This design was run with modified .lib files in place of the original ASAP7 PDK's. Gate delays, capacitances and power were changed (see the excerpt below), so these are not the results of the original ASAP7. The PDK's .lef, .gds and wire RC files are unchanged.

$ cat config.mk
export PLATFORM = asap7
export DESIGN_NAME = rtc_alarm_clock_flat
export DESIGN_NICKNAME = d
export VERILOG_FILES = /design/src/rtl/rtc_alarm_clock_if.sv /design/src/rtl/rtc_alarm_clock.sv /design/src/flat_wrapper.sv
export SDC_FILE = /design/constraint.sdc
export NUM_CORES = 1
export LEC_CHECK = 0
export BUFFER_PORTS_ARGS = -buffer_cell BUFx2_ASAP7_75t_R
export CAP_MARGIN = 30
export CORE_ASPECT_RATIO = 0.9
export CORE_MARGIN = 1
export CORE_UTILIZATION = 30
export CORNER = WC
export CTS_CLUSTER_DIAMETER = 8
export CTS_CLUSTER_SIZE = 28
export DETAILED_ROUTE_END_ITERATION = 6
export PLACE_DENSITY = 0.6
export SYNTH_ARGS = -nofsm -noshare
export SYNTH_HDL_FRONTEND = slang
export SYNTH_SLANG_ARGS = --single-unit
export WC_NLDM_LIB_FILES = /design/modified/asap7sc7p5t_AO_RVT_SS_nldm_211120.lib /design/modified/asap7sc7p5t_INVBUF_RVT_SS_nldm_220122.lib /design/modified/asap7sc7p5t_OA_RVT_SS_nldm_211120.lib /design/modified/asap7sc7p5t_SIMPLE_RVT_SS_nldm_211120.lib /design/modified/asap7sc7p5t_SEQ_RVT_SS_nldm_220123.lib
$ cat constraint.sdc
# times in ps, capacitances in fF
create_clock -name clk -period 1360 [get_ports clk]
set_input_delay 204 -clock clk [delete_from_list [all_inputs] [get_ports clk]]
set_output_delay 204 -clock clk [all_outputs]
set_load 5 [all_outputs]
$ cat src/rtl/rtc_alarm_clock_if.sv
// Purpose: bundles the RTC control, time-load, alarm and display signals.
// Latency: none, wiring only.
// Backpressure: none; every strobe is a single-cycle pulse with no handshake.
interface rtc_alarm_clock_if;
  logic       run;
  logic       mode12;
  logic       load;
  logic [5:0] set_sec;
  logic [5:0] set_min;
  logic [4:0] set_hr;
  logic       alarm_set;
  logic [5:0] alarm_min;
  logic [4:0] alarm_hr;
  logic       alarm_en;
  logic       alarm_ack;
  logic [7:0] seconds;
  logic [7:0] minutes;
  logic [7:0] hours;
  logic       pm;
  logic       tick_1s;
  logic       day_wrap;
  logic       alarm;
  logic       load_err;

  modport slave (
    input  run, mode12, load, set_sec, set_min, set_hr,
    input  alarm_set, alarm_min, alarm_hr, alarm_en, alarm_ack,
    output seconds, minutes, hours, pm, tick_1s, day_wrap, alarm, load_err
  );

  modport master (
    output run, mode12, load, set_sec, set_min, set_hr,
    output alarm_set, alarm_min, alarm_hr, alarm_en, alarm_ack,
    input  seconds, minutes, hours, pm, tick_1s, day_wrap, alarm, load_err
  );
endinterface

$ cat src/rtl/rtc_alarm_clock.sv
// Purpose: prescaled hh:mm:ss real-time clock with 12/24 h and BCD display, validated load, sticky alarm.
// Latency: time, strobes and alarm update on the edge after the tick/load; display is combinational.
// Backpressure: none; load/alarm_set are accepted every cycle, invalid values pulse load_err.
module rtc_alarm_clock #(
  parameter int CLK_HZ = 1,
  parameter int BCD    = 0
) (
  input  logic              clk,
  input  logic              reset,
  rtc_alarm_clock_if.slave  bus
);
  localparam int            PW        = (CLK_HZ > 1) ? $clog2(CLK_HZ) : 1;
  localparam logic [PW-1:0] PRESC_MAX = PW'(CLK_HZ - 1);

  logic [PW-1:0] r_presc;
  logic [5:0]    r_sec;
  logic [5:0]    r_min;
  logic [4:0]    r_hr;
  logic [5:0]    r_al_min;
  logic [4:0]    r_al_hr;
  logic          r_tick_1s;
  logic          r_day_wrap;
  logic          r_alarm;
  logic          r_load_err;

  logic          w_tick;
  logic          w_load_ok;
  logic          w_load_bad;
  logic          w_aset_ok;
  logic          w_aset_bad;
  logic          w_adv;
  logic [5:0]    w_nsec;
  logic [5:0]    w_nmin;
  logic [4:0]    w_nhr;
  logic          w_nday;
  logic          w_fire;
  logic [4:0]    w_hr12;
  logic [4:0]    w_hr_disp;

  // Values are 0..59, so one division by ten yields both BCD digits.
  function automatic logic [7:0] f_fmt(input logic [5:0] v);
    logic [5:0] t;
    logic [5:0] o;
    t = v / 6'd10;
    o = v - t * 6'd10;
    f_fmt = (BCD != 0) ? {t[3:0], o[3:0]} : {2'b00, v};
  endfunction

  assign w_tick     = bus.run && (r_presc == PRESC_MAX);
  assign w_load_ok  = bus.load && (bus.set_sec < 6'd60) && (bus.set_min < 6'd60) && (bus.set_hr < 5'd24);
  assign w_load_bad = bus.load && !w_load_ok;
  assign w_aset_ok  = bus.alarm_set && (bus.alarm_min < 6'd60) && (bus.alarm_hr < 5'd24);
  assign w_aset_bad = bus.alarm_set && !w_aset_ok;
  // A valid load discards a coincident tick; an invalid one leaves counting untouched.
  assign w_adv      = w_tick && !w_load_ok;

  // Next time of day after one second, with minute/hour carries and midnight wrap.
  always_comb begin
    w_nsec = r_sec + 6'd1;
    w_nmin = r_min;
    w_nhr  = r_hr;
    w_nday = 1'b0;
    if (r_sec == 6'd59) begin
      w_nsec = 6'd0;
      w_nmin = r_min + 6'd1;
      if (r_min == 6'd59) begin
        w_nmin = 6'd0;
        w_nhr  = r_hr + 5'd1;
        if (r_hr == 5'd23) begin
          w_nhr  = 5'd0;
          w_nday = 1'b1;
        end
      end
    end
  end

  assign w_fire = w_adv && bus.alarm_en && (w_nsec == 6'd0) &&
                  (w_nmin == r_al_min) && (w_nhr == r_al_hr);

  // Prescaler: free-runs while run=1, restarts on a valid load.
  always_ff @(posedge clk or posedge reset) begin
    if (reset)              r_presc <= '0;
    else if (w_load_ok)     r_presc <= '0;
    else if (bus.run)       r_presc <= (r_presc == PRESC_MAX) ? '0 : r_presc + 1'b1;
  end

  // Time-of-day registers: load has priority over the one-second advance.
  always_ff @(posedge clk or posedge reset) begin
    if (reset) begin
      r_sec <= '0;
      r_min <= '0;
      r_hr  <= '0;
    end else if (w_load_ok) begin
      r_sec <= bus.set_sec;
      r_min <= bus.set_min;
      r_hr  <= bus.set_hr;
    end else if (w_adv) begin
      r_sec <= w_nsec;
      r_min <= w_nmin;
      r_hr  <= w_nhr;
    end
  end

  // Alarm compare registers, only ever holding validated values.
  always_ff @(posedge clk or posedge reset) begin
    if (reset) begin
      r_al_min <= '0;
      r_al_hr  <= '0;
    end else if (w_aset_ok) begin
      r_al_min <= bus.alarm_min;
      r_al_hr  <= bus.alarm_hr;
    end
  end

  // Single-cycle strobes aligned with the updated time.
  always_ff @(posedge clk or posedge reset) begin
    if (reset) begin
      r_tick_1s  <= 1'b0;
      r_day_wrap <= 1'b0;
      r_load_err <= 1'b0;
    end else begin
      r_tick_1s  <= w_adv;
      r_day_wrap <= w_adv && w_nday;
      r_load_err <= w_load_bad || w_aset_bad;
    end
  end

  // Sticky alarm flag: a new match wins over a coincident acknowledge.
  always_ff @(posedge clk or posedge reset) begin
    if (reset)              r_alarm <= 1'b0;
    else if (w_fire)        r_alarm <= 1'b1;
    else if (bus.alarm_ack) r_alarm <= 1'b0;
  end

  assign w_hr12    = (r_hr == 5'd0) ? 5'd12 : ((r_hr > 5'd12) ? r_hr - 5'd12 : r_hr);
  assign w_hr_disp = bus.mode12 ? w_hr12 : r_hr;

  assign bus.seconds  = f_fmt(r_sec);
  assign bus.minutes  = f_fmt(r_min);
  assign bus.hours    = f_fmt({1'b0, w_hr_disp});
  assign bus.pm       = (r_hr >= 5'd12);
  assign bus.tick_1s  = r_tick_1s;
  assign bus.day_wrap = r_day_wrap;
  assign bus.alarm    = r_alarm;
  assign bus.load_err = r_load_err;
endmodule
$ cat src/flat_wrapper.sv
// flat-port wrapper written by rule: the top's interface ports become plain ports
module rtc_alarm_clock_flat 
#(
  parameter int CLK_HZ = 1,
  parameter int BCD    = 0
)
  (clk, reset, bus_run, bus_mode12, bus_load, bus_set_sec, bus_set_min, bus_set_hr, bus_alarm_set, bus_alarm_min, bus_alarm_hr, bus_alarm_en, bus_alarm_ack, bus_seconds, bus_minutes, bus_hours, bus_pm, bus_tick_1s, bus_day_wrap, bus_alarm, bus_load_err);
  rtc_alarm_clock_if bus_i ();
  input  logic clk;
  input  logic reset;
  input wire logic [$bits(bus_i.run)-1:0] bus_run;
  input wire logic [$bits(bus_i.mode12)-1:0] bus_mode12;
  input wire logic [$bits(bus_i.load)-1:0] bus_load;
  input wire logic [$bits(bus_i.set_sec)-1:0] bus_set_sec;
  input wire logic [$bits(bus_i.set_min)-1:0] bus_set_min;
  input wire logic [$bits(bus_i.set_hr)-1:0] bus_set_hr;
  input wire logic [$bits(bus_i.alarm_set)-1:0] bus_alarm_set;
  input wire logic [$bits(bus_i.alarm_min)-1:0] bus_alarm_min;
  input wire logic [$bits(bus_i.alarm_hr)-1:0] bus_alarm_hr;
  input wire logic [$bits(bus_i.alarm_en)-1:0] bus_alarm_en;
  input wire logic [$bits(bus_i.alarm_ack)-1:0] bus_alarm_ack;
  output wire logic [$bits(bus_i.seconds)-1:0] bus_seconds;
  output wire logic [$bits(bus_i.minutes)-1:0] bus_minutes;
  output wire logic [$bits(bus_i.hours)-1:0] bus_hours;
  output wire logic [$bits(bus_i.pm)-1:0] bus_pm;
  output wire logic [$bits(bus_i.tick_1s)-1:0] bus_tick_1s;
  output wire logic [$bits(bus_i.day_wrap)-1:0] bus_day_wrap;
  output wire logic [$bits(bus_i.alarm)-1:0] bus_alarm;
  output wire logic [$bits(bus_i.load_err)-1:0] bus_load_err;
  assign bus_i.run = bus_run;
  assign bus_i.mode12 = bus_mode12;
  assign bus_i.load = bus_load;
  assign bus_i.set_sec = bus_set_sec;
  assign bus_i.set_min = bus_set_min;
  assign bus_i.set_hr = bus_set_hr;
  assign bus_i.alarm_set = bus_alarm_set;
  assign bus_i.alarm_min = bus_alarm_min;
  assign bus_i.alarm_hr = bus_alarm_hr;
  assign bus_i.alarm_en = bus_alarm_en;
  assign bus_i.alarm_ack = bus_alarm_ack;
  assign bus_seconds = bus_i.seconds;
  assign bus_minutes = bus_i.minutes;
  assign bus_hours = bus_i.hours;
  assign bus_pm = bus_i.pm;
  assign bus_tick_1s = bus_i.tick_1s;
  assign bus_day_wrap = bus_i.day_wrap;
  assign bus_alarm = bus_i.alarm;
  assign bus_load_err = bus_i.load_err;
  rtc_alarm_clock #(.CLK_HZ(CLK_HZ), .BCD(BCD)) u_core (.clk(clk), .reset(reset), .bus(bus_i));
endmodule
$ cat asap7_excerpts/config.mk
# From asap7/config.mk (excerpt)
# The design's config.mk overrides what is set with ?=.
export DONT_USE_CELLS          = *x1p*_ASAP7* *xp*_ASAP7*
export DONT_USE_CELLS          += SDF* ICG*
export PLACE_DENSITY ?= 0.60
export MIN_ROUTING_LAYER       ?= M2
export MIN_CLK_ROUTING_LAYER   ?= M4
export MAX_ROUTING_LAYER       ?= M7
$ cat asap7_excerpts/tech.lef
# From asap7/lef/asap7_tech_1x_201209.lef (excerpt)
LAYER M1
  TYPE ROUTING ;
  DIRECTION VERTICAL ;
  PITCH 0.036 ;
  WIDTH 0.018 ;
END M1
LAYER M2
  TYPE ROUTING ;
  DIRECTION HORIZONTAL ;
  WIDTH 0.018 ;
  PITCH 0.045 0.036 ;
END M2
LAYER M3
  TYPE ROUTING ;
  DIRECTION VERTICAL ;
  PITCH 0.036 ;
  WIDTH 0.018 ;
END M3
LAYER M4
  TYPE ROUTING ;
  DIRECTION HORIZONTAL ;
  PITCH 0.048 ;
  WIDTH 0.024 ;
END M4
LAYER M5
  TYPE ROUTING ;
  DIRECTION VERTICAL ;
  PITCH 0.048 ;
  WIDTH 0.024 ;
END M5
LAYER M6
  TYPE ROUTING ;
  DIRECTION HORIZONTAL ;
  PITCH 0.064 ;
  WIDTH 0.032 ;
END M6
LAYER M7
  TYPE ROUTING ;
  DIRECTION VERTICAL ;
  PITCH 0.064 ;
  WIDTH 0.032 ;
  TYPE ROUTING ;
  DIRECTION VERTICAL ;
END M7
# From asap7/lef/asap7sc7p5t_28_R_1x_220121a.lef (excerpt)
SITE asap7sc7p5t
  CLASS CORE ;
  SIZE 0.054 BY 0.270 ;
END asap7sc7p5t
$ cat asap7_excerpts/setRC.tcl
# From asap7/setRC.tcl (excerpt)
# kohm/um and fF/um, for estimates until the routed wires are extracted.
set_layer_rc -layer M2 -resistance 4.62311E-02 -capacitance 1.84542E-01
set_layer_rc -layer M3 -resistance 3.63251E-02 -capacitance 1.53955E-01
set_layer_rc -layer M4 -resistance 2.03083E-02 -capacitance 1.89434E-01
set_layer_rc -layer M5 -resistance 1.93005E-02 -capacitance 1.71593E-01
set_layer_rc -layer M6 -resistance 1.18619E-02 -capacitance 1.76146E-01
set_layer_rc -layer M7 -resistance 1.25311E-02 -capacitance 1.47030E-01
set_wire_rc -signal -resistance 3.23151E-02 -capacitance 1.73323E-01
set_wire_rc -clock -resistance 5.13971E-02 -capacitance 1.44549E-01
$ cat asap7_excerpts/modified/cells.lib
/* modified .lib (not the original values) */
/* Excerpt of the modified library that the flow read. Cells: for some kinds of gate, the type with
   the most instances after synthesis of run 1. Some cells of the worst setup path after layout of
   run 1 are included. Some of that path's arcs have their delay table, with only the index points
   near the path's slews and loads. Of an arc's conditions, only those that set its delay on the
   path are kept. Further tables are examples, with their first few index points only. All files
   have the units and conditions of the first. Everything else is left out. */
/* /design/modified/asap7sc7p5t_AO_RVT_SS_nldm_211120.lib (modified) */
library (asap7sc7p5t_AO_RVT_SS_nldm_211120) {
  delay_model : table_lookup;
  capacitive_load_unit (1,ff);
  leakage_power_unit : "1pW";
  time_unit : "1ps";
  voltage_unit : "1V";
  input_threshold_pct_fall : 50;
  input_threshold_pct_rise : 50;
  nom_voltage : 0.63;
  output_threshold_pct_fall : 50;
  output_threshold_pct_rise : 50;
  slew_lower_threshold_pct_fall : 10;
  slew_lower_threshold_pct_rise : 10;
  slew_upper_threshold_pct_fall : 90;
  slew_upper_threshold_pct_rise : 90;
  lu_table_template (delay_template_7x7_x1) {
    variable_1 : input_net_transition;
    variable_2 : total_output_net_capacitance;
  }
  power_lut_template (power_template_7x7_x1) {
    variable_1 : input_transition_time;
    variable_2 : total_output_net_capacitance;
  }
  cell (AO21x1_ASAP7_75t_R) {
    area : 0.08748;
    leakage_power () {
      value : 1037.12;
    }
    pin (Y) {
      direction : output;
      function : "(A1 * A2) + (B)";
      internal_power () {
        related_pin : "B";
        when : "(!A1 * !A2)";
        rise_power (power_template_7x7_x1) {
          index_1 ("5, 10");
          index_2 ("0.72, 1.44, 2.88");
          values ( \
            "0.0800904, 0.0827177, 0.0847256", \
            "0.0777704, 0.0804994, 0.0826971" \
          );
        }
      }
    }
    pin (A1) {
      direction : input;
      capacitance : 0.555666;
    }
    pin (A2) {
      direction : input;
      capacitance : 0.570512;
    }
    pin (B) {
      direction : input;
      capacitance : 0.571472;
    }
  }
  cell (AO32x1_ASAP7_75t_R) {
    area : 0.11664;
    pin (Y) {
      direction : output;
      function : "(A1 * A2 * A3) + (B1 * B2)";
      timing () {
        related_pin : "A3";
        timing_sense : positive_unate;
        timing_type : combinational;
        when : "(A1 * A2 * B1 * !B2)";
        cell_rise (delay_template_7x7_x1) {
          index_1 ("40, 80, 160");
          index_2 ("0.72, 1.44");
          values ( \
            "44.9819, 51.547", \
            "51.805, 58.5499", \
            "61.755, 68.7503" \
          );
        }
      }
    }
    pin (A1) {
      direction : input;
      capacitance : 0.504336;
    }
    pin (A2) {
      direction : input;
      capacitance : 0.413482;
    }
    pin (A3) {
      direction : input;
      capacitance : 0.465646;
    }
    pin (B1) {
      direction : input;
      capacitance : 0.448623;
    }
    pin (B2) {
      direction : input;
      capacitance : 0.402942;
    }
  }
}
/* /design/modified/asap7sc7p5t_INVBUF_RVT_SS_nldm_220122.lib (modified) */
library (asap7sc7p5t_INVBUF_RVT_SS_nldm_211120) {
  lu_table_template (delay_template_7x7_x1) {
    variable_1 : input_net_transition;
    variable_2 : total_output_net_capacitance;
  }
  cell (BUFx2_ASAP7_75t_R) {
    area : 0.0729;
    leakage_power () {
      value : 1584.16;
    }
    pin (Y) {
      direction : output;
      function : "A";
      timing () {
        related_pin : "A";
        timing_sense : positive_unate;
        timing_type : combinational;
        cell_rise (delay_template_7x7_x1) {
          index_1 ("5, 10");
          index_2 ("1.44, 2.88");
          values ( \
            "38.8073, 47.2306", \
            "41.8237, 50.2847" \
          );
        }
      }
    }
    pin (A) {
      direction : input;
      capacitance : 0.359615;
    }
  }
  cell (INVx1_ASAP7_75t_R) {
    area : 0.04374;
    leakage_power () {
      value : 495.011;
    }
    pin (Y) {
      direction : output;
      function : "!A";
      timing () {
        related_pin : "A";
        timing_sense : negative_unate;
        timing_type : combinational;
        cell_rise (delay_template_7x7_x1) {
          index_1 ("5, 10, 20");
          index_2 ("0.72, 1.44");
          values ( \
            "19.574, 28.8079", \
            "23.0598, 32.3574", \
            "29.9637, 39.4567" \
          );
        }
      }
    }
    pin (A) {
      direction : input;
      capacitance : 0.526677;
    }
  }
}
/* /design/modified/asap7sc7p5t_OA_RVT_SS_nldm_211120.lib (modified) */
library (asap7sc7p5t_OA_RVT_SS_nldm_211120) {
  lu_table_template (delay_template_7x7_x1) {
    variable_1 : input_net_transition;
    variable_2 : total_output_net_capacitance;
  }
  power_lut_template (power_template_7x7_x1) {
    variable_1 : input_transition_time;
    variable_2 : total_output_net_capacitance;
  }
  cell (OA21x2_ASAP7_75t_R) {
    area : 0.10206;
    leakage_power () {
      value : 2420.81;
    }
    pin (Y) {
      direction : output;
      function : "(A1 * B) + (A2 * B)";
      timing () {
        related_pin : "A1";
        timing_sense : positive_unate;
        timing_type : combinational;
        cell_rise (delay_template_7x7_x1) {
          index_1 ("5, 10, 20");
          index_2 ("1.44, 2.88, 5.76");
          values ( \
            "48.3157, 57.5992, 73.8026", \
            "50.7654, 60.0618, 76.2704", \
            "56.2891, 65.5411, 81.7621" \
          );
        }
      }
      internal_power () {
        related_pin : "B";
        when : "(!A1 * A2)";
        rise_power (power_template_7x7_x1) {
          index_1 ("5, 10, 20");
          index_2 ("1.44, 2.88");
          values ( \
            "0.118382, 0.123583", \
            "0.116726, 0.121743", \
            "0.113929, 0.118472" \
          );
        }
      }
    }
    pin (A1) {
      direction : input;
      capacitance : 0.528395;
    }
    pin (A2) {
      direction : input;
      capacitance : 0.559212;
    }
    pin (B) {
      direction : input;
      capacitance : 0.547556;
    }
  }
}
/* /design/modified/asap7sc7p5t_SIMPLE_RVT_SS_nldm_211120.lib (modified) */
library (asap7sc7p5t_SIMPLE_RVT_SS_nldm_211120) {
  lu_table_template (delay_template_7x7_x1) {
    variable_1 : input_net_transition;
    variable_2 : total_output_net_capacitance;
  }
  cell (AND2x2_ASAP7_75t_R) {
    area : 0.08748;
    leakage_power () {
      value : 1761.6;
    }
    pin (Y) {
      direction : output;
      function : "(A * B)";
    }
    pin (A) {
      direction : input;
      capacitance : 0.456446;
    }
    pin (B) {
      direction : input;
      capacitance : 0.500196;
    }
  }
  cell (AND5x1_ASAP7_75t_R) {
    area : 0.11664;
    pin (Y) {
      direction : output;
      function : "(A * B * C * D * E)";
      timing () {
        related_pin : "D";
        timing_sense : positive_unate;
        timing_type : combinational;
        cell_rise (delay_template_7x7_x1) {
          index_1 ("10, 20, 40, 80");
          index_2 ("5.76, 11.52, 23.04");
          values ( \
            "149.374, 210.561, 330.308", \
            "152.834, 214.025, 333.778", \
            "158.689, 219.891, 339.667", \
            "168.768, 229.987, 349.773" \
          );
        }
      }
    }
    pin (A) {
      direction : input;
      capacitance : 0.490644;
    }
    pin (B) {
      direction : input;
      capacitance : 0.441748;
    }
    pin (C) {
      direction : input;
      capacitance : 0.440397;
    }
    pin (D) {
      direction : input;
      capacitance : 0.440103;
    }
    pin (E) {
      direction : input;
      capacitance : 0.478884;
    }
  }
  cell (NAND2x1_ASAP7_75t_R) {
    area : 0.08748;
    leakage_power () {
      value : 1111.69;
    }
    pin (Y) {
      direction : output;
      function : "(!A) + (!B)";
      timing () {
        related_pin : "A";
        timing_sense : negative_unate;
        timing_type : combinational;
        cell_rise (delay_template_7x7_x1) {
          index_1 ("5, 10, 20");
          index_2 ("0.72, 1.44");
          values ( \
            "27.0222, 35.5906", \
            "29.9904, 38.6323", \
            "36.3767, 44.9662" \
          );
        }
      }
    }
    pin (A) {
      direction : input;
      capacitance : 0.804662;
    }
    pin (B) {
      direction : input;
      capacitance : 0.804266;
    }
  }
  cell (NOR2x1_ASAP7_75t_R) {
    area : 0.08748;
    leakage_power () {
      value : 987.347;
    }
    pin (Y) {
      direction : output;
      function : "(!A * !B)";
      timing () {
        related_pin : "A";
        timing_sense : negative_unate;
        timing_type : combinational;
        cell_rise (delay_template_7x7_x1) {
          index_1 ("5, 10");
          index_2 ("0.72, 1.44, 2.88");
          values ( \
            "21.8932, 29.1938, 43.6358", \
            "24.4556, 31.8104, 46.3117" \
          );
        }
      }
    }
    pin (A) {
      direction : input;
      capacitance : 0.968411;
    }
    pin (B) {
      direction : input;
      capacitance : 0.984324;
    }
  }
  cell (OR3x1_ASAP7_75t_R) {
    area : 0.08748;
    leakage_power () {
      value : 805.166;
    }
    pin (Y) {
      direction : output;
      function : "(A) + (B) + (C)";
    }
    pin (A) {
      direction : input;
      capacitance : 0.46131;
    }
    pin (B) {
      direction : input;
      capacitance : 0.429159;
    }
    pin (C) {
      direction : input;
      capacitance : 0.429596;
    }
  }
  cell (OR4x1_ASAP7_75t_R) {
    area : 0.10206;
    pin (Y) {
      direction : output;
      function : "(A) + (B) + (C) + (D)";
      timing () {
        related_pin : "D";
        timing_sense : positive_unate;
        timing_type : combinational;
        cell_fall (delay_template_7x7_x1) {
          index_1 ("40, 80");
          index_2 ("1.44, 2.88, 5.76, 11.52");
          values ( \
            "131.512, 150.678, 182.445, 238.699", \
            "142.082, 161.317, 193.268, 249.571" \
          );
        }
      }
    }
    pin (A) {
      direction : input;
      capacitance : 0.46535;
    }
    pin (B) {
      direction : input;
      capacitance : 0.428299;
    }
    pin (C) {
      direction : input;
      capacitance : 0.424917;
    }
    pin (D) {
      direction : input;
      capacitance : 0.440955;
    }
  }
  cell (TIEHIx1_ASAP7_75t_R) {
    area : 0.04374;
    leakage_power () {
      value : 0.767394;
    }
    pin (H) {
      direction : output;
      function : "1";
    }
  }
  cell (XNOR2x2_ASAP7_75t_R) {
    area : 0.16038;
    leakage_power () {
      value : 2033.58;
    }
    pin (Y) {
      direction : output;
      function : "(A * B) + (!A * !B)";
      timing () {
        related_pin : "A";
        timing_sense : negative_unate;
        timing_type : combinational;
        when : "!B";
        cell_rise (delay_template_7x7_x1) {
          index_1 ("80, 160");
          index_2 ("1.44, 2.88");
          values ( \
            "107.636, 117.175", \
            "123.113, 132.835" \
          );
        }
      }
    }
    pin (A) {
      direction : input;
      capacitance : 0.712731;
    }
    pin (B) {
      direction : input;
      capacitance : 0.678445;
    }
  }
}
/* /design/modified/asap7sc7p5t_SEQ_RVT_SS_nldm_220123.lib (modified) */
library (asap7sc7p5t_SEQ_RVT_SS_nldm_220123) {
  lu_table_template (delay_template_7x7) {
    variable_1 : input_net_transition;
    variable_2 : total_output_net_capacitance;
  }
  power_lut_template (passive_power_template_7x1) {
    variable_1 : input_transition_time;
  }
  cell (DFFASRHQNx1_ASAP7_75t_R) {
    area : 0.37908;
    leakage_power () {
      value : 2883.16;
    }
    pin (QN) {
      direction : output;
      function : "IQN";
      timing () {
        related_pin : "CLK";
        timing_sense : non_unate;
        timing_type : rising_edge;
        cell_fall (delay_template_7x7) {
          index_1 ("20, 40, 80");
          index_2 ("2.88, 5.76");
          values ( \
            "113.81, 135.177", \
            "121.001, 142.353", \
            "132.496, 153.87" \
          );
        }
      }
    }
    pin (CLK) {
      direction : input;
      capacitance : 0.420963;
      internal_power () {
        when : "(!D * !RESETN * !SETN * !QN)";
        rise_power (passive_power_template_7x1) {
          index_1 ("5, 10, 20");
          values ( \
            "0.18255, 0.181199, 0.179057" \
          );
        }
      }
    }
    pin (D) {
      direction : input;
      capacitance : 0.511977;
    }
    pin (RESETN) {
      direction : input;
      capacitance : 0.682904;
    }
    pin (SETN) {
      direction : input;
      capacitance : 0.995618;
    }
    ff (IQN,IQNN) {
      clear : "!SETN";
      clocked_on : "CLK";
      next_state : "!D";
      preset : "!RESETN";
    }
  }
}
# results with the modified .lib
Cells and area after synthesis of run 1, for the excerpt's cell types
{"cell": "INVx1", "n": 33, "area_um2": 1.443}
{"cell": "DFFASRHQNx1", "n": 32, "area_um2": 12.131}
{"cell": "BUFx2", "n": 30, "area_um2": 2.187}
{"cell": "OA21x2", "n": 27, "area_um2": 2.756}
{"cell": "AO21x1", "n": 27, "area_um2": 2.362}
{"cell": "NAND2x1", "n": 18, "area_um2": 1.575}
{"cell": "AND2x2", "n": 17, "area_um2": 1.487}
{"cell": "NOR2x1", "n": 14, "area_um2": 1.225}
{"cell": "XNOR2x2", "n": 13, "area_um2": 2.085}
{"cell": "OR3x1", "n": 13, "area_um2": 1.137}
{"cell": "OR4x1", "n": 9, "area_um2": 0.919}
{"cell": "AND5x1", "n": 4, "area_um2": 0.467}
{"cell": "AO32x1", "n": 2, "area_um2": 0.233}
{"cell": "TIEHIx1", "n": 1, "area_um2": 0.044}
{"cell": "types not in the excerpt (17)", "n": 57, "area_um2": 6.109}
{"cell": "total", "n": 297, "area_um2": 36.158}

Cell delays on the worst setup path of the routed design of run 1
Loads are pin plus wire capacitance. Wire resistance can move a delay away from a plain table lookup.
{"block": "layout_path_start", "path_kind": "register to register", "launch_clk_at_ps": 126.2}
{"cell": "DFFASRHQNx1", "pins": "CLK to QN", "edge_in_out": "rise to fall", "input_wire_delay_ps": 0.0, "in_slew_ps": 48.4, "load_cap_fF": 5.73, "cell_delay_ps": 144.3}
{"cell": "OR4x1", "pins": "A to Y", "edge_in_out": "fall to fall", "input_wire_delay_ps": 0.5, "in_slew_ps": 91.9, "load_cap_fF": 2.99, "cell_delay_ps": 164.7}
{"cell": "OR5x1", "pins": "E to Y", "edge_in_out": "fall to fall", "input_wire_delay_ps": 0.3, "in_slew_ps": 89.8, "load_cap_fF": 1.87, "cell_delay_ps": 176.9}
{"cell": "OR4x1", "pins": "D to Y", "edge_in_out": "fall to fall", "input_wire_delay_ps": 0.2, "in_slew_ps": 76.4, "load_cap_fF": 3.14, "cell_delay_ps": 163.1}
{"cell": "XNOR2x2", "pins": "A to Y", "edge_in_out": "fall to rise", "input_wire_delay_ps": 0.2, "in_slew_ps": 94.6, "load_cap_fF": 0.67, "cell_delay_ps": 105.3}
{"cell": "AND5x1", "pins": "D to Y", "edge_in_out": "rise to rise", "input_wire_delay_ps": 0.1, "in_slew_ps": 30.5, "load_cap_fF": 0.66, "cell_delay_ps": 101.7}
{"cell": "AND5x1", "pins": "E to Y", "edge_in_out": "rise to rise", "input_wire_delay_ps": 0.1, "in_slew_ps": 39.2, "load_cap_fF": 0.88, "cell_delay_ps": 106.8}
{"cell": "AO32x1", "pins": "A3 to Y", "edge_in_out": "rise to rise", "input_wire_delay_ps": 0.1, "in_slew_ps": 43.7, "load_cap_fF": 0.68, "cell_delay_ps": 45.2}
{"block": "layout_path_end", "arrival_ps": 1135.8, "t_required_ps": 1458.4, "slack_ps": 322.6}

# results with the modified .lib
==> impl_metrics.env, run 1 <==
export IMPL_gr_total_overflow=0
export IMPL_route_detailed_wl_per_inst_um=1.88
export IMPL_cp_slowest_stage_delay_ps=177
export IMPL_cell_chain_critical_path="OR4x1 -> OR5x1 -> OR4x1 -> XNOR2x2 -> AND5x1 -> AND5x1 -> AO32x1"
export IMPL_fmaxAchievable_ghz=0.964
export IMPL_postRouteAntennaNets=0
export IMPL_max_slew_margin=0.234
export IMPL_initial_utilization=0.306
export IMPL_cp_buf_inv_count=0
export IMPL_synth_seq_cells=32
export IMPL_tightest_slew_ps=245
export IMPL_place_detailed_hpwl_um=652
export IMPL_synthesis_area_per_instance_um2=0.122
export IMPL_whs_endpoint="u_core.r_sec[0]$_DFFE_PP0P_"
export IMPL_ys_warnings_count=1
export IMPL_startpoint_of_the_lowest_slack_hold_path="bus_set_sec[0]"
export IMPL_drt_iter0_drc=69
export IMPL_fin_cells=442
export IMPL_place_inst=434
export IMPL_crit_fanout=7
export IMPL_htree_levels=2
export IMPL_synthesis_instances=297
export IMPL_final_common_cell="BUFx2"
export IMPL_setup_total_negative_slack_ps=0
export IMPL_die_height_um=12.4
export IMPL_rr_startpoint="u_core.r_sec[0]$_DFFE_PP0P_"
export IMPL_path_delay_family="simple AND/OR/NAND/NOR gates"
export IMPL_wl_m2_um=343
export IMPL_grt_max_degree=33
export IMPL_synth_cell_types=31
export IMPL_route_final_wire_length_um=832
export IMPL_startpoint="u_core.r_sec[0]$_DFFE_PP0P_"
export IMPL_number_of_gates_resized_after_cts=0
export IMPL_critPathRequiredTime_ps=1458
export IMPL_grt_total_usage=0.0613
export IMPL_io_pins=65
export IMPL_fin_total_pwr_uw=72.9
export IMPL_gp_congestion=0.557
export IMPL_postLayoutCellArea_um2=42.8
export IMPL_first_pass_grt_wire_length_um=1310
export IMPL_clk_path_buf_depth=2
export IMPL_cpMaxStageDelayCell="OR5x1"
export IMPL_power_density_cell_area_mw_per_mm2=1700
export IMPL_vias=2805
export IMPL_post_detailed_route_via_to_cell_ratio=6.35
export IMPL_seqCellArea_um2=12.1
export IMPL_fp_row_count=38
export IMPL_synth_seq_area_share=0.335
export IMPL_worst_r2r_endpoint="u_core.bus.alarm$_DFFE_PP0P_"
export IMPL_holdBufCountCts=0
export IMPL_die_width_um=13.6
export IMPL_drv_slew=0
export IMPL_timing_max_cap_violations=0
export IMPL_portBuffers=57
export IMPL_arr_time_crit_path_ps=1136
export IMPL_synthesis_area_um2=36.2
export IMPL_drt_pre_antenna_iters=3
export IMPL_final_hold_worst_slack_ps=117
export IMPL_multiInputGateArea_um2=19.6
export IMPL_final_hold_viol_count=0
export IMPL_critPathLaunchType="flip-flop"
export IMPL_layout_worst_path_cycle_share=0.763
export IMPL_hold_depth=2
export IMPL_share_of_final_layout_standard_cells_stronger_than_drive_strength_1=0.377
export IMPL_antenna_fix_cells=0
export IMPL_timing_final_setup_violations=0
export IMPL_worst_setup_hold_path_clk_slew_ps=48
export IMPL_rsz0062_at_grt="no"
export IMPL_drcViolationCount=0
export IMPL_critPathKind="flip-flop to flip-flop"
export IMPL_timing_critical_path_to_type="flip-flop"
export IMPL_most_common_layout_cells="BUFx2, INVx1, DFFASRHQNx1, TIEHIx1"
export IMPL_detailed_place_area_um2=41.9
export IMPL_nNetsFinal=401
export IMPL_vdd_ir_drop_max_v=0.000376
export IMPL_fillCellCount=625
export IMPL_tritoncts_clock_tree="built"
export IMPL_insertion_delay_ps=127
export IMPL_grt_pass1_vias=2667
export IMPL_dr_wl_m4_um=64
export IMPL_worst_clock_skew_ps=6.81
export IMPL_cts_made_buffers=5
export IMPL_outcome="complete, no violations"
export IMPL_dr_wl_m3_um=395
export IMPL_cts_sink_count=32
export IMPL_power_static_leakage_nw=306
export IMPL_die_area_um2=168
export IMPL_fin_crit_ps=1037
export IMPL_worst_reg2reg_setup_slack_ps=323
export IMPL_synthToLayoutAreaGrowth_pct=18.3
export IMPL_core_area_um2=118
export IMPL_timing_hold_worst_class="primary input to flip-flop"
export IMPL_cts_setup_buffers=0
export IMPL_clockRootBuffer="BUFx4"
export IMPL_worst_r2r_path_depth=7
[sequential cells by signal, summed over array words and instances (netlist names)]
name / cells
u_core.r_sec: 6
u_core.r_al_hr: 5
u_core.r_min: 6
u_core.r_al_min: 6
u_core.bus.load_err: 1
u_core.bus.alarm: 1
u_core.bus.tick_1s: 1
u_core.bus.day_wrap: 1
u_core.r_hr: 5
[metrics by stage]
stage / utilization / setup slack (ps)
5_1_grt: 0.362 / 307
3_5_place_dp: 0.355 / 332
4_1_cts: 0.362 / 323
2_1_floorplan: - / 371
3_3_place_gp: 0.355 / 349
6_report: 0.362 / 323
[final cells by class]
type                       count  area share
tie                           39      0.0399
inverter                      35      0.0372
multi-input combinational    192       0.459
sequential                    32       0.284
timing repair buffer          60       0.107
tap                           76      0.0518
clock buffer                   8      0.0208
[kinds of logic (layout without fill, tap and decap cells)]
logic type | after synthesis | in the layout | share of synthesized area
simple gates | 104 | 104 | 0.269
compound gates | 73 | 73 | 0.207
buf+inv | 71 | 103 | 0.119
flops | 32 | 32 | 0.335
xor+xnor | 15 | 15 | 0.0669
other cells | 2 | 39 | 0.00242
[Yosys cell counts, drive strengths merged]
cell type	n	area, um^2
AND2	17	1.49
AND3	11	0.962
AND4	9	0.919
AND5	4	0.467
AO21	27	2.36
AO22	2	0.262
AO222	1	0.175
AO32	2	0.233
AOI21	5	0.583
AOI211	1	0.175
BUF	36	2.74
DFFASRHQN	32	12.1
INV	35	1.56
NAND2	18	1.57
NOR2	14	1.22
NOR3	2	0.321
OA21	27	2.76
OA211	5	0.583
OAI21	3	0.350
OR2	3	0.262
OR3	13	1.14
OR4	9	0.919
OR5	4	0.467
TIEHI	1	0.0437
TIELO	1	0.0437
XNOR2	14	2.26
XOR2	1	0.160
[routing by layer]
| layer | share of wire | global-route usage |
|---|---|---|
| M2 | 0.41 | 0.138 |
| M3 | 0.47 | 0.121 |
| M4 | 0.077 | 0.0250 |
| M5 | 0.035 | 0.0154 |
| M6 | 0 | 0 |
| M7 | 0 | 0 |
[worst max-delay path by stage]
| stage | to | slack [ps] | cells after the start |
|---|---|---|---|
| global placement | u_core.bus.alarm$_DFFE_PP0P_ | 349 | 7 |
| detailed placement | u_core.bus.alarm$_DFFE_PP0P_ | 332 | 7 |
| finish | u_core.bus.alarm$_DFFE_PP0P_ | 323 | 7 |
| floorplan | u_core.bus.alarm$_DFFE_PP0P_ | 371 | 8 |
| CTS | u_core.bus.alarm$_DFFE_PP0P_ | 323 | 7 |
| global route | u_core.bus.alarm$_DFFE_PP0P_ | 307 | 7 |
[worst register-to-register path: cells and delay by family, from the launching register on]
kind                      cells  stage delay (ps)
AOI/OAI and AO/OA             1               45
xor gates and xnor gates      1              106
DFF                           1              144
and+or+nand+nor               5              714
[power breakdown]
part | internal, mW | switching [mW] | total (mW)
Clock | 0.00972 | 0.00690 | 0.0166
Combinational | 0.0155 | 0.0160 | 0.0318
Sequential | 0.0189 | 0.00546 | 0.0245
Total | 0.0442 | 0.0284 | 0.0729
Note: power is estimated with default switching activity, not from simulation.
==> run 2: changes to the inputs <==
--- a/config.mk
+++ b/config.mk
@@ -14,7 +14,7 @@
 export CTS_CLUSTER_DIAMETER = 8
 export CTS_CLUSTER_SIZE = 28
 export DETAILED_ROUTE_END_ITERATION = 6
-export PLACE_DENSITY = 0.6
+export PLACE_DENSITY = 0.62
 export SYNTH_ARGS = -nofsm -noshare
 export SYNTH_HDL_FRONTEND = slang
 export SYNTH_SLANG_ARGS = --single-unit
==> constraint.sdc (replaced) <==
# times in ps, capacitances in fF
create_clock -name clk -period 870 [get_ports clk]
set_input_delay 130.5 -clock clk [delete_from_list [all_inputs] [get_ports clk]]
set_output_delay 130.5 -clock clk [all_outputs]
set_load 5 [all_outputs]
# results with the modified .lib
==> run 2 against run 1 <==
Net effect: the flow now finishes with violations (setup timing); fmax up 12%; die area unchanged; largest power group unchanged; register-to-register slack worse by 380 ps; sequential share of layout area down 1.8 points; global-route usage about the same.
==> impl_metrics.env, run 2 (synthesis results as in run 1) <==
export IMPL_power_share_combinational=0.467
export IMPL_grt_pass1_vias=2719
export IMPL_first_pass_grt_wire_length_um=1310
export IMPL_grt_max_degree=33
export IMPL_drcViolationCount=0
export IMPL_share_of_final_layout_standard_cells_stronger_than_drive_strength_1=0.406
export IMPL_drt_pre_antenna_iters=3
export IMPL_timing_max_cap_violations=0
export IMPL_fillCellCount=623
export IMPL_power_density_cell_area_mw_per_mm2=2770
export IMPL_route_final_wire_length_um=852
export IMPL_timing_final_setup_violations=3
export IMPL_hold_depth=2
export IMPL_synthToLayoutAreaGrowth_pct=26.1
export IMPL_cts_setup_buffers=0
export IMPL_timing_critical_path_to_type="flip-flop"
export IMPL_worst_reg2reg_setup_slack_ps=-59
export IMPL_worst_r2r_path_depth=7
export IMPL_cts_sink_count=32
export IMPL_layout_worst_path_cycle_share=1.07
export IMPL_portBuffers=57
export IMPL_clockRootBuffer="BUFx4"
export IMPL_die_width_um=13.6
export IMPL_arr_time_crit_path_ps=1034
export IMPL_crit_fanout=5
export IMPL_insertion_delay_ps=131
export IMPL_startpoint_of_the_lowest_slack_hold_path="bus_set_hr[0]"
export IMPL_final_common_cell="BUFx2"
export IMPL_setup_total_negative_slack_ps=-95.4
export IMPL_dr_wl_m3_um=385
export IMPL_p_clk_frac=0.251
export IMPL_grt_total_usage=0.0617
export IMPL_gp_congestion=0.593
export IMPL_rsz0062_at_grt="yes"
export IMPL_core_area_um2=118
export IMPL_worst_r2r_endpoint="u_core.bus.alarm$_DFFE_PP0P_"
export IMPL_worst_clock_skew_ps=9.01
export IMPL_net_switching_power_uw=46.6
export IMPL_final_hold_worst_slack_ps=37.9
export IMPL_critPathLaunchType="flip-flop"
export IMPL_timing_final_ws_setup_ps=-58.6
export IMPL_fp_row_count=38
export IMPL_most_common_layout_cells="BUFx2, INVx1, DFFASRHQNx1, TIEHIx1"
export IMPL_violations="setup timing"
export IMPL_critPathRequiredTime_ps=975
export IMPL_fmaxAchievable_ghz=1.08
export IMPL_cp_slowest_stage_delay_ps=166
export IMPL_rr_startpoint="u_core.r_sec[3]$_DFFE_PP0P_"
export IMPL_route_detailed_wl_per_inst_um=1.85
export IMPL_htree_levels=2
export IMPL_fin_crit_ps=929
export IMPL_vdd_ir_drop_max_v=0.000708
export IMPL_die_height_um=12.4
export IMPL_place_detailed_hpwl_um=689
export IMPL_whs_endpoint="u_core.r_hr[0]$_DFFE_PP0P_"
export IMPL_number_of_gates_resized_after_cts=0
export IMPL_io_pins=65
export IMPL_gr_total_overflow=0
export IMPL_die_area_um2=168
export IMPL_max_slew_margin=0.216
export IMPL_tritoncts_clock_tree="built"
export IMPL_final_hold_viol_count=0
export IMPL_tightest_slew_ps=251
export IMPL_nNetsFinal=419
export IMPL_power_static_leakage_nw=360
export IMPL_vias=2955
export IMPL_p_int_uw=79.2
export IMPL_critPathKind="flip-flop to flip-flop"
export IMPL_topRoutingLayerUsed="M5"
export IMPL_cpMaxStageDelayCell="OR5x1"
export IMPL_drv_slew=0
export IMPL_cell_chain_critical_path="OR4x1 -> OR5x1 -> OR4x1 -> XNOR2x2 -> AND5x1 -> AND5x1 -> AO32x1"
export IMPL_wl_m2_um=339
export IMPL_seqPwrFrac=0.282
export IMPL_postRouteAntennaNets=0
export IMPL_outcome="complete, but fails checks"
export IMPL_dr_wl_m4_um=82
export IMPL_switching_share=0.369
export IMPL_clk_path_buf_depth=2
export IMPL_holdBufCountCts=0
export IMPL_cts_made_buffers=5
export IMPL_reg_top3="u_core.r_al_min (6), u_core.r_min (6), u_core.r_sec (6)"
export IMPL_post_detailed_route_via_to_cell_ratio=6.42
export IMPL_drt_iter0_drc=89
export IMPL_antenna_fix_cells=0
export IMPL_timing_hold_worst_class="primary input to flip-flop"
export IMPL_worst_setup_hold_path_clk_slew_ps=54
export IMPL_initial_utilization=0.306
run 2: changes by cell type in the layout (fill, tap and decap cells not counted):
cell    change
BUFx6f     +18
BUFx10      -1
BUFx24      +1
BUFx3       -1
INVx3       +1
run 2: area by class of cell:
class | instances | area, um^2 | share of cell area
Multi-Input combinational cell | 192 | 19.6 | 0.431
Sequential cell | 32 | 12.1 | 0.266
Timing Repair Buffer | 78 | 7.22 | 0.158
Tap cell | 76 | 2.22 | 0.0486
Tie cell | 39 | 1.71 | 0.0374
Inverter | 35 | 1.59 | 0.0348
Clock buffer | 7 | 1.04 | 0.0227
Clock inverter | 1 | 0.0729 | 0.00160
run 2: power groups by stage:
stage          Clock (mW)  Combinational, mW  Sequential [mW]
2_1_floorplan           0             0.0495           0.0324
3_3_place_gp            0             0.0585           0.0362
3_5_place_dp            0             0.0588           0.0363
4_1_cts            0.0315             0.0590           0.0356
5_1_grt            0.0329             0.0614           0.0360
6_report           0.0317             0.0590           0.0356
run 2: metal layers:
metal / GRT usage / vias to the layer above
M7: 0 / -
M6: 0 / 0
M4: 0.0211 / 47
M3: 0.114 / 187
M2: 0.146 / 1599
M5: 0.0232 / 0
M1: - / 1122
run 2: stage by stage:
| stage | cell area (um^2) | util | setup WS, ps | power [mW] | cells |
|---|---|---|---|---|---|
| 2_1_floorplan | 37.9 | - | -87.0 | 0.0820 | 334 |
| 3_3_place_gp | 44.5 | 0.377 | -54.7 | 0.0947 | 452 |
| 3_5_place_dp | 44.5 | 0.377 | -64.5 | 0.0951 | 452 |
| 4_1_cts | 45.6 | 0.386 | -57.1 | 0.126 | 460 |
| 5_1_grt | 45.6 | 0.386 | -83.7 | 0.130 | 460 |
| 6_report | 45.6 | 0.386 | -58.6 | 0.126 | 460 |
run 2: worst max-delay path, delay by kind of cell, from the launching register on:
| kind | cells | cell delay, ps |
|---|---|---|
| AO/OA/AOI/OAI | 1 | 46 |
| XOR/XNOR | 1 | 98 |
| flip-flops | 1 | 107 |
| AND/OR/NAND/NOR | 5 | 653 |
run 2: worst max-delay path by stage:
stage / from / to / slack (ps) / cells past startpoint
floorplan: u_core.r_sec[0]$_DFFE_PP0P_ / u_core.bus.alarm$_DFFE_PP0P_ / -87 / 8
global placement: u_core.r_sec[4]$_DFFE_PP0P_ / u_core.bus.alarm$_DFFE_PP0P_ / -55 / 8
detailed placement: u_core.r_sec[4]$_DFFE_PP0P_ / u_core.bus.alarm$_DFFE_PP0P_ / -65 / 8
CTS: u_core.r_sec[3]$_DFFE_PP0P_ / u_core.bus.alarm$_DFFE_PP0P_ / -57 / 7
global route: u_core.r_sec[3]$_DFFE_PP0P_ / u_core.bus.alarm$_DFFE_PP0P_ / -84 / 7
finish: u_core.r_sec[3]$_DFFE_PP0P_ / u_core.bus.alarm$_DFFE_PP0P_ / -59 / 7
==> run 3: changes to the inputs <==
--- a/config.mk
+++ b/config.mk
@@ -14,7 +14,6 @@
 export CTS_CLUSTER_DIAMETER = 8
 export CTS_CLUSTER_SIZE = 28
 export DETAILED_ROUTE_END_ITERATION = 6
-export PLACE_DENSITY = 0.62
 export SYNTH_ARGS = -nofsm -noshare
 export SYNTH_HDL_FRONTEND = slang
 export SYNTH_SLANG_ARGS = --single-unit
# results with the modified .lib
==> run 3 against run 2 <==
Net effect: the run still ends with setup timing unresolved; clock power down 15%; non-clock buffer count up 2; clock skew down 0.058 ps; die area unchanged; clock-buffer cell count unchanged; first-iteration DRC count down 35%; global-route usage up 0.10 points; sequential power about the same; combinational power up 3%; critical path type unchanged; largest power group unchanged.
==> impl_metrics.env, run 3 (synthesis results as in run 1) <==
export IMPL_holdBufCountCts=0
export IMPL_worst_clock_skew_ps=8.95
export IMPL_die_area_um2=168
export IMPL_switching_share=0.370
export IMPL_grt_pass1_vias=2857
export IMPL_reg_top3="u_core.r_al_min (6), u_core.r_min (6), u_core.r_sec (6)"
export IMPL_rsz0062_at_grt="yes"
export IMPL_power_density_cell_area_mw_per_mm2=2690
export IMPL_cts_made_buffers=5
export IMPL_fin_cells=461
export IMPL_first_pass_grt_wire_length_um=1330
export IMPL_gr_total_overflow=0
export IMPL_die_width_um=13.6
export IMPL_vdd_ir_drop_max_v=0.000642
export IMPL_number_of_gates_resized_after_cts=0
export IMPL_core_area_um2=118
export IMPL_postRouteAntennaNets=0
export IMPL_place_detailed_hpwl_um=686
export IMPL_initial_utilization=0.306
export IMPL_clockRootBuffer="BUFx4"
export IMPL_route_final_wire_length_um=853
export IMPL_drv_slew=0
export IMPL_fillCellCount=633
export IMPL_final_hold_viol_count=0
export IMPL_final_common_cell="BUFx2"
export IMPL_grt_total_usage=0.0627
export IMPL_timing_hold_worst_class="primary input to flip-flop"
export IMPL_timing_critical_path_to_type="flip-flop"
export IMPL_timing_final_setup_violations=2
export IMPL_dr_wl_m3_um=392
export IMPL_arr_time_crit_path_ps=1006
export IMPL_worst_setup_hold_path_clk_slew_ps=50
export IMPL_post_detailed_route_via_to_cell_ratio=6.36
export IMPL_drcViolationCount=0
export IMPL_nNetsFinal=421
export IMPL_place_inst=452
export IMPL_dpl_worst_slack_ps=-50.9
export IMPL_fmaxAchievable_ghz=1.11
export IMPL_crit_fanout=3
export IMPL_p_int_uw=77.1
export IMPL_critPathLaunchType="flip-flop"
export IMPL_violations="setup timing"
export IMPL_antenna_fix_cells=0
export IMPL_dr_wl_m4_um=62
export IMPL_most_common_layout_cells="BUFx2, INVx1, DFFASRHQNx1, TIEHIx1"
export IMPL_multiInputGateArea_um2=19.6
export IMPL_final_hold_worst_slack_ps=43.6
export IMPL_route_detailed_wl_per_inst_um=1.85
export IMPL_layout_worst_path_cycle_share=1.04
export IMPL_timing_final_ws_setup_ps=-34.6
export IMPL_clk_path_buf_depth=2
export IMPL_fin_total_pwr_uw=123
export IMPL_power_static_leakage_nw=363
export IMPL_grt_max_degree=33
export IMPL_timing_max_cap_violations=0
export IMPL_fin_crit_ps=905
export IMPL_share_of_final_layout_standard_cells_stronger_than_drive_strength_1=0.408
export IMPL_io_pins=65
export IMPL_p_clk_frac=0.219
export IMPL_tritoncts_clock_tree="built"
export IMPL_power_share_combinational=0.492
export IMPL_portBuffers=57
export IMPL_synthToLayoutAreaGrowth_pct=26.4
export IMPL_htree_levels=2
export IMPL_die_height_um=12.4
export IMPL_outcome="complete, but fails checks"
export IMPL_insertion_delay_ps=126
export IMPL_vias=2930
export IMPL_gp_congestion=0.570
export IMPL_drt_pre_antenna_iters=3
export IMPL_seqPwrFrac=0.288
export IMPL_tightest_slew_ps=251
export IMPL_wl_m2_um=359
export IMPL_max_slew_margin=0.216
export IMPL_net_switching_power_uw=45.5
export IMPL_seqCellArea_um2=12.1
export IMPL_critPathKind="flip-flop to flip-flop"
export IMPL_fp_row_count=38
export IMPL_cts_sink_count=32
export IMPL_critPathRequiredTime_ps=971
export IMPL_drt_iter0_drc=58
-- run 3: cell count changes in the layout (fill, tap and decap cells not counted), sizes merged --
cell / previous run / this run
INV: 36 / 35
BUF: 85 / 87
-- run 3: cell type report --
class                      instances  area share
multi-input combinational        192       0.430
sequential                        32       0.265
timing repair buffer              80       0.164
tap                               76      0.0485
tie                               39      0.0373
inverter                          35      0.0348
clock buffer                       7      0.0201
-- run 3: final timing paths --
| check | slack, ps | cells past startpoint | start | endpoint |
|---|---|---|---|---|
| worst min-delay path | 44 | 2 | bus_set_hr[0] | u_core.r_hr[0]$_DFFE_PP0P_ |
| max in group asynchronous | 737 | 3 | reset | u_core.r_min[0]$_DFFE_PP0P_ |
| min in group asynchronous | 84 | 3 | reset | u_core.r_hr[1]$_DFFE_PP0P_ |
| worst max register to register | -35 | 7 | u_core.r_sec[3]$_DFFE_PP0P_ | u_core.bus.alarm$_DFFE_PP0P_ |
| worst max-delay path | -35 | 7 | u_core.r_sec[3]$_DFFE_PP0P_ | u_core.bus.alarm$_DFFE_PP0P_ |
| worst min register to register | 130 | 2 | u_core.bus.alarm$_DFFE_PP0P_ | u_core.bus.alarm$_DFFE_PP0P_ |
-- run 3: power by group through the flow --
stage / registers, mW / clock network (mW) / logic (mW)
final: 0.0355 / 0.0269 / 0.0605
after global routing: 0.0360 / 0.0284 / 0.0631
after CTS: 0.0355 / 0.0273 / 0.0599
after detailed placement: 0.0362 / 0 / 0.0591
after global placement: 0.0361 / 0 / 0.0587
after floorplan: 0.0324 / 0 / 0.0495
-- run 3: metal layers --
metal  track usage  vias up  part of all wire
M1               -     1125                 -
M2           0.151     1585              0.42
M3           0.118      175              0.46
M4          0.0185       45             0.073
M5          0.0202        0             0.045
M6               0        0                 0
M7               0        -                 0
-- run 3: worst max-delay path, cell delays in order (launching register included) --
cell	delay, ps
DFFASRHQNx1	107
OR4x1	144
OR5x1	159
OR4x1	145
XNOR2x2	98
AND5x1	90
AND5x1	95
AO32x1	45
-- run 3: through the flow --
step	cell area, um^2	TNS [ps]	utilization
5_1_grt	45.7	-114	0.387
3_3_place_gp	44.5	-52.6	0.377
3_5_place_dp	44.5	-74.2	0.377
2_1_floorplan	37.9	-96.5	-
6_report	45.7	-39.8	0.387
4_1_cts	45.6	-42.8	0.386
-- run 3: repair_timing --
item / in CTS / in global routing
gates cloned: 0 / 0
pin swaps: 5 / 0
setup buffers: 1 / 1
endpoints found under the setup margin: 2 / 3
